[src/rtl/im_loader.sv]
// Boot-time instruction-memory loader: framed byte stream in, 32-bit im writes out.
// Keeps the CPU in reset until a length-checked, checksum-verified image is in place.
module im_loader #(
  parameter int ADDR_W    = 16,
  parameter int MAX_WORDS = 1024
) (
  input  logic              clk,
  input  logic              rst_f,
  input  logic              start,
  input  logic [7:0]        rx_data,
  input  logic              rx_valid,
  output logic              rx_ready,
  output logic              im_we,
  output logic [ADDR_W-1:0] im_addr,
  output logic [31:0]       im_wdata,
  output logic              cpu_hold,
  output logic              busy,
  output logic              done,
  output logic              err,
  output logic [15:0]       words_loaded
);

  typedef enum logic [2:0] {
    S_IDLE,
    S_LEN_HI,
    S_LEN_LO,
    S_DATA,
    S_WRITE,
    S_CSUM,
    S_DONE,
    S_ERR
  } state_t;

  localparam logic [16:0] LP_MAX = 17'(MAX_WORDS);

  state_t r_state;
  state_t w_next;

  logic [15:0]       r_len;
  logic [1:0]        r_idx;
  logic [31:0]       r_word;
  logic [7:0]        r_csum;
  logic [ADDR_W-1:0] r_addr;
  logic [15:0]       r_words;

  logic        w_xfer;
  logic        w_go;
  logic        w_last;
  logic        w_ready;
  logic [15:0] w_len;

  assign w_len  = {r_len[15:8], rx_data};
  assign w_xfer = rx_valid & w_ready;
  assign w_last = ((r_words + 16'd1) == r_len);
  assign w_go   = start & ((r_state == S_IDLE) |
                           (r_state == S_DONE) |
                           (r_state == S_ERR));

  always_ff @(posedge clk or posedge rst_f) begin
    if (rst_f) r_state <= S_IDLE;
    else       r_state <= w_next;
  end

  always_comb begin
    w_next  = r_state;
    w_ready = 1'b0;
    unique case (r_state)
      S_IDLE, S_DONE, S_ERR: begin
        if (w_go) w_next = S_LEN_HI;
      end
      S_LEN_HI: begin
        w_ready = 1'b1;
        if (w_xfer) w_next = S_LEN_LO;
      end
      S_LEN_LO: begin
        w_ready = 1'b1;
        if (w_xfer) begin
          if (w_len == 16'd0)              w_next = S_CSUM;
          else if ({1'b0, w_len} > LP_MAX) w_next = S_ERR;
          else                             w_next = S_DATA;
        end
      end
      S_DATA: begin
        w_ready = 1'b1;
        if (w_xfer && (r_idx == 2'd3)) w_next = S_WRITE;
      end
      S_WRITE: begin
        w_next = w_last ? S_CSUM : S_DATA;
      end
      S_CSUM: begin
        w_ready = 1'b1;
        if (w_xfer) w_next = (rx_data == r_csum) ? S_DONE : S_ERR;
      end
      default: w_next = S_IDLE;
    endcase
  end

  // Address stops at the last written word so it never leaves the image.
  always_ff @(posedge clk or posedge rst_f) begin
    if (rst_f) begin
      r_len   <= '0;
      r_idx   <= '0;
      r_word  <= '0;
      r_csum  <= '0;
      r_addr  <= '0;
      r_words <= '0;
    end else if (w_go) begin
      r_len   <= '0;
      r_idx   <= '0;
      r_csum  <= '0;
      r_addr  <= '0;
      r_words <= '0;
    end else begin
      unique case (r_state)
        S_LEN_HI: begin
          if (w_xfer) begin
            r_len[15:8] <= rx_data;
            r_csum      <= r_csum ^ rx_data;
          end
        end
        S_LEN_LO: begin
          if (w_xfer) begin
            r_len  <= w_len;
            r_csum <= r_csum ^ rx_data;
          end
        end
        S_DATA: begin
          if (w_xfer) begin
            r_word <= {r_word[23:0], rx_data};
            r_idx  <= r_idx + 2'd1;
            r_csum <= r_csum ^ rx_data;
          end
        end
        S_WRITE: begin
          r_words <= r_words + 16'd1;
          if (!w_last) r_addr <= r_addr + 1'b1;
        end
        default: ;
      endcase
    end
  end

  assign rx_ready     = w_ready;
  assign im_we        = (r_state == S_WRITE);
  assign im_addr      = r_addr;
  assign im_wdata     = r_word;
  assign cpu_hold     = (r_state != S_DONE);
  assign done         = (r_state == S_DONE);
  assign err          = (r_state == S_ERR);
  assign busy         = ~((r_state == S_IDLE) |
                          (r_state == S_DONE) |
                          (r_state == S_ERR));
  assign words_loaded = r_words;

endmodule

[config.mk]
export PLATFORM = ihp-sg13g2
export DESIGN_NAME = im_loader
export DESIGN_NICKNAME = d
export VERILOG_FILES = /design/src/rtl/im_loader.sv
export SDC_FILE = /design/constraint.sdc
export NUM_CORES = 1
export LEC_CHECK = 0
export ABC_AREA = 1
export BUFFER_PORTS_ARGS = -buffer_cell sg13g2_buf_4
export CORE_ASPECT_RATIO = 1.25
export CORE_MARGIN = 20
export CORE_UTILIZATION = 40
export DETAILED_ROUTE_END_ITERATION = 12
export MAX_ROUTING_LAYER = Metal4
export REMOVE_ABC_BUFFERS = 1
export SLEW_MARGIN = 25
export SYNTH_ARGS = -nofsm -noshare
export SYNTH_HDL_FRONTEND = slang
export SYNTH_SLANG_ARGS = --single-unit
[constraint.sdc]
create_clock -name clk -period 2.21 [get_ports clk]
set_clock_uncertainty 0.2 [all_clocks]
set_input_delay 0.221 -clock clk [delete_from_list [all_inputs] [get_ports clk]]
set_output_delay 0.221 -clock clk [all_outputs]
set_load 0.01 [all_outputs]
; Word-level counts from Yosys, hierarchy flattened
; Index checks and enable logic that the tools add are counted.
[classes]
n_bitwise = 7
muxes = 27
n_addsub = 3
n_eq_ne = 18
reduce_logical = 19
order_cmp = 1
[ops]
columns = operator, n
row1 = 16-bit two-way mux, 6
row2 = 8-bit two-way mux, 6
row3 = "16-bit by 1-bit adder with 16-bit output, second input constant", 2
row4 = 3-bit two-way mux, 8
row5 = 3-bit one-hot mux with 6 select lines, 1
row6 = 16-bit == test, 1
row7 = "16-bit by 11-bit > comparator with 1-bit output, second input constant", 1
row8 = 16-bit logical NOT, 1
row9 = 8-bit one-hot mux with 2 select lines, 1
row10 = "2-bit inequality test, second input constant", 7
row11 = "3-bit == test, second input constant", 4
row12 = 2-bit nonzero test, 6
row13 = 8-bit == test, 1
row14 = 2-bit AND reduction, 4
row15 = 8-bit bitwise XOR, 1
row16 = "3-bit by 2-bit == test with 1-bit output, second input constant", 2
row17 = 2-bit two-way mux, 3
row18 = 3-bit AND reduction, 2
row19 = 3-bit OR reduction, 2
row20 = 5-bit AND reduction, 1
row21 = 4-bit OR reduction, 1
row22 = "3-bit by 1-bit == test with 1-bit output, second input constant", 1
row23 = 3-bit logical NOT, 1
row24 = "3-bit inequality test, second input constant", 1
row25 = 7 further kinds, 11
[word_totals]
in_bits = 12
ff_bits = 93
word_cells = 83
out_inout_bits = 70

; Depth between registers and ports, before layout
[depth]
word_depth = 7
mapped_depth = 25
mapped_depth_nobuf = 21

; Worst setup path before layout
; OpenSTA, ideal clock, no wires.
[synth_timing]
kind = reg-to-reg
start = register r_words[0] (netlist: words_loaded[0])
end = register r_addr[13] (netlist: im_addr[13])
n_path_buf = 4
stages_incl_launch_ff = 20
setup_ps = 118
synth_period_minus_slack_ps = 2295
path_slack_ps = -85
arrival_ps = 1977
t_required_ps = 1892
cell_sequence = dfrbpq_1 -> buf_8 -> nand3_1 -> nor3_2 -> nand4_1 -> nor3_2 -> nand3_1 -> nor3_2 -> nand3_1 -> nand2_2 -> nand2_2 -> nand2_1 -> nand3_1 -> buf_4 -> nand2_2 -> buf_8 -> nand2_2 -> buf_8 -> nand2_2 -> nand2_2
[synth_between]
elab_chain_len = 4
[synth_lines]
columns = item, line_no
row1 = start: declaration, 44  ; logic [15:0] r_words;
row2 = start signal: assignment, 135  ; r_words <= r_words + 16'd1;
row3 = 16-bit by 1-bit adder with 16-bit output, 54  ; assign w_last = ((r_words + 16'd1) == r_len);
row4 = 16-bit == test, 54
row5 = 2-bit inequality test (no source line), --
row6 = 2-bit AND reduction (no source line), --
row7 = end signal: assignment, 136  ; if (!w_last) r_addr <= r_addr + 1'b1;
row8 = end: declaration, 43  ; logic [ADDR_W-1:0] r_addr;
; Every way passes these cells.
; A chain may end at the register's enable or synchronous reset.

; Worst setup path in the final report
[layout_timing]
start = register r_words[0] (netlist: words_loaded[0])
end = register r_addr[4] (netlist: im_addr[4])
; Same word-level chain as after synthesis.

==> results_dict.tcl <==
set metrics [dict create \
    grt_max_degree 17 \
    antenna_found_initial 0 \
    grt_pass1_wl_um 26700 \
    yosysTopAreaCell "dfrbpq_1" \
    dr.first_iter.drc_count 159 \
    post-route-period-util 0.969 \
    violations "max-fanout violations" \
    max_stage_delay_ps 200 \
    gp_congestion 0.647 \
    cts_tree "built" \
    multi_input_area_um2 3490 \
    vias_per_cell 5.70 \
    overflow 0 \
    layout-drive-gt1-share 0.209 \
    cpMostUsedCell "nand2_2" \
    max_freq_mhz 467 \
    vias 4031 \
    grt_usage 0.0933 \
    dpl.hpwl_um 13100 \
    clock_sinks 93 \
    clk_pin_slew_ps 30 \
    dr.pass1.iters 4 \
    route.detailed.drc 0 \
    synth_area_um2 8630 \
    cts_buffers 17 \
    timing.hold.ws_ps 20.3 \
    maxCapViolations 0 \
    synth_area_leaders "dfrbpq_1, nand2_1, o21ai_1, nand3_1, inv_1" \
    taps 0 \
    status "complete, but fails checks" \
    synthXorXnorAreaFrac 0.0454 \
    synth.distinct_cells 25 \
    min_period_ps 2140 \
    ys_ff_latch 93 \
    p_leak_nw 685 \
    relSlewSlack 0.860 \
    critPathKind "reg2reg" \
    netlist_instances 546 \
    area_growth_pct 28.7 \
    drt-total-wl_um 16700 \
    cp_slowest_cell "nand3_1" \
    placed_cell_area_um2 10100 \
    ys.flop_type "dfrbpq_1" \
    seqCellArea_um2 4560 \
    rows 42 \
    cp.arrival_ps 2120 \
    critPathTopFamily "simple AND/OR/NAND/NOR gates" \
    synthMuxAreaShare 0.0336 \
    fin_util 0.534 \
    cellPowerDensity_nw_per_um2 687 \
    vdd_ir_drop_max_mv 14.7 \
    nets 718 \
    finalWorstSetupSlack_ps 69.0 \
    slew_violations 0 \
    rsz0062_at_grt "true" \
    num_io_pins 82 \
    yosys.area.top_type_share 0.528 \
    finalHoldViolations 0 \
    setup.worst_path.start_class "register" \
    yosys_warnings 1 \
    layout_commonest_cell "dfrbpq_1" \
    synth_comb_area_leader "simple AND/OR/NAND/NOR gates" \
    critPathBufInv 1 \
    design_area_um2 11100 \
    chipWidth_um 171 \
    worstPathRequired_ps 2190 \
    wl_per_cell_um 23.6 \
    seq_area_frac_synth 0.528 \
    antenna_left 0 \
    synth_area_per_cell_um2 15.8 \
    die_h_um 204 \
    start_util 0.415 \
    clk_latency_ps 300 \
    drv_fanout 1 \
    htree_num_levels 4 \
    cts_buffer_depth 2 \
    setup.worst_path.end_class "register" \
    io_buffers 81 \
    dieArea_um2 35000 \
    grt_pass1_vias 4174 \
    crit_path_max_fanout 6 \
    setup_viol 0 \
    nFillCells 1171 \
    cp_cell_sequence "nand3_1 -> nor3_2 -> nand4_1 -> nor3_2 -> nand3_1 -> nor3_2 -> nand3_1 -> nand2_2 -> nand2_2 -> nand2_2 -> nand3_1 -> nand2_2 -> nand2_2 -> buf_4 -> nand2_1 -> nand2_1" \
    min_path_type "in2async" \
    dp_slack_ps 58.1 \
    cts_root_buf "buf_8" \
    fp.coreArea_um2 20800 \
    worst_slew_pin_slew_ps 352 \
    mostFrequentLayoutCells "dfrbpq_1, nand2_1, buf_4, inv_1, buf_1" \
    synth_compound_area_frac 0.0738 \
    synthSimpleGateAreaFrac 0.248 \
    diodes 0 \
]
-- stage by stage --
stage | cells | setup TNS [ps] | power (mW)
2_1_floorplan | 523 | -6110 | 4.87
3_3_place_gp | 674 | 0 | 5.98
3_5_place_dp | 674 | 0 | 6.04
4_1_cts | 702 | 0 | 7.66
5_1_grt | 707 | -2250 | 8.07
6_report | 707 | 0 | 7.63
-- where the power goes --
group / switching [mW] / internal [mW]
sequential: 0.344 / 3.29
combinational: 1.22 / 1.19
clock: 0.500 / 1.09
total: 2.06 / 5.57
-- final timing paths --
path,start,end,slack [ps],cells past startpoint
hold / removal,rst_f,im_wdata[24],20,2
max in group asynchronous,rst_f,r_len[3],1170,5
min in group clk,start,r_state[1],70,5
setup / recovery,words_loaded[0],im_addr[4],70,16
setup reg to reg,words_loaded[0],im_addr[4],70,16
hold reg to reg,r_idx[1],r_idx[1],90,1
-- cells by family after synthesis --
kind of cell | Yosys count
xor+xnor | 27
mux | 16
flops | 93
buf+inv | 88
compound gates | 70
simple gates | 252
-- cell usage after synthesis, types with 3 or more instances --
cell,count
nand2_1,94
buf_1,17
a21oi_1,14
inv_1,64
nor2b_1,9
buf_8,5
nand2_2,24
nor3_1,16
mux2_1,16
nand4_1,8
nor3_2,3
xnor2_1,17
nor4_1,4
dfrbpq_1,93
nand3_1,48
xor2_1,10
nor2_1,37
nand2b_1,6
o21ai_1,55
-- state kept, by name, summed over array words and instances (netlist names) --
name / flops
r_idx: 2
r_csum: 8
im_addr: 16
r_len: 16
words_loaded: 16
r_state: 3
im_wdata: 32
-- area by class of cell --
cell class,count,area share
Clock buffer,17,0.0675
Clock inverter,3,0.00147
Inverter,65,0.0323
Multi-Input combinational cell,365,0.314
Sequential cell,93,0.410
Timing Repair Buffer,164,0.175
-- per-layer routing --
| metal | GRT usage | wire, um |
|---|---|---|
| Metal2 | 0.171 | 9150 |
| Metal4 | 0 | 399 |
| Metal5 | - | 0 |
| Metal3 | 0.106 | 7140 |
-- timing repair --
item / CTS / global route
hold buffers: 8 / 0
hold endpoints to repair: 28 / 0
endpoints found under the setup margin: 0 / 18
gates resized for setup: 0 / 17
setup buffers: 0 / 5
Power figures use the tool's default switching activity.
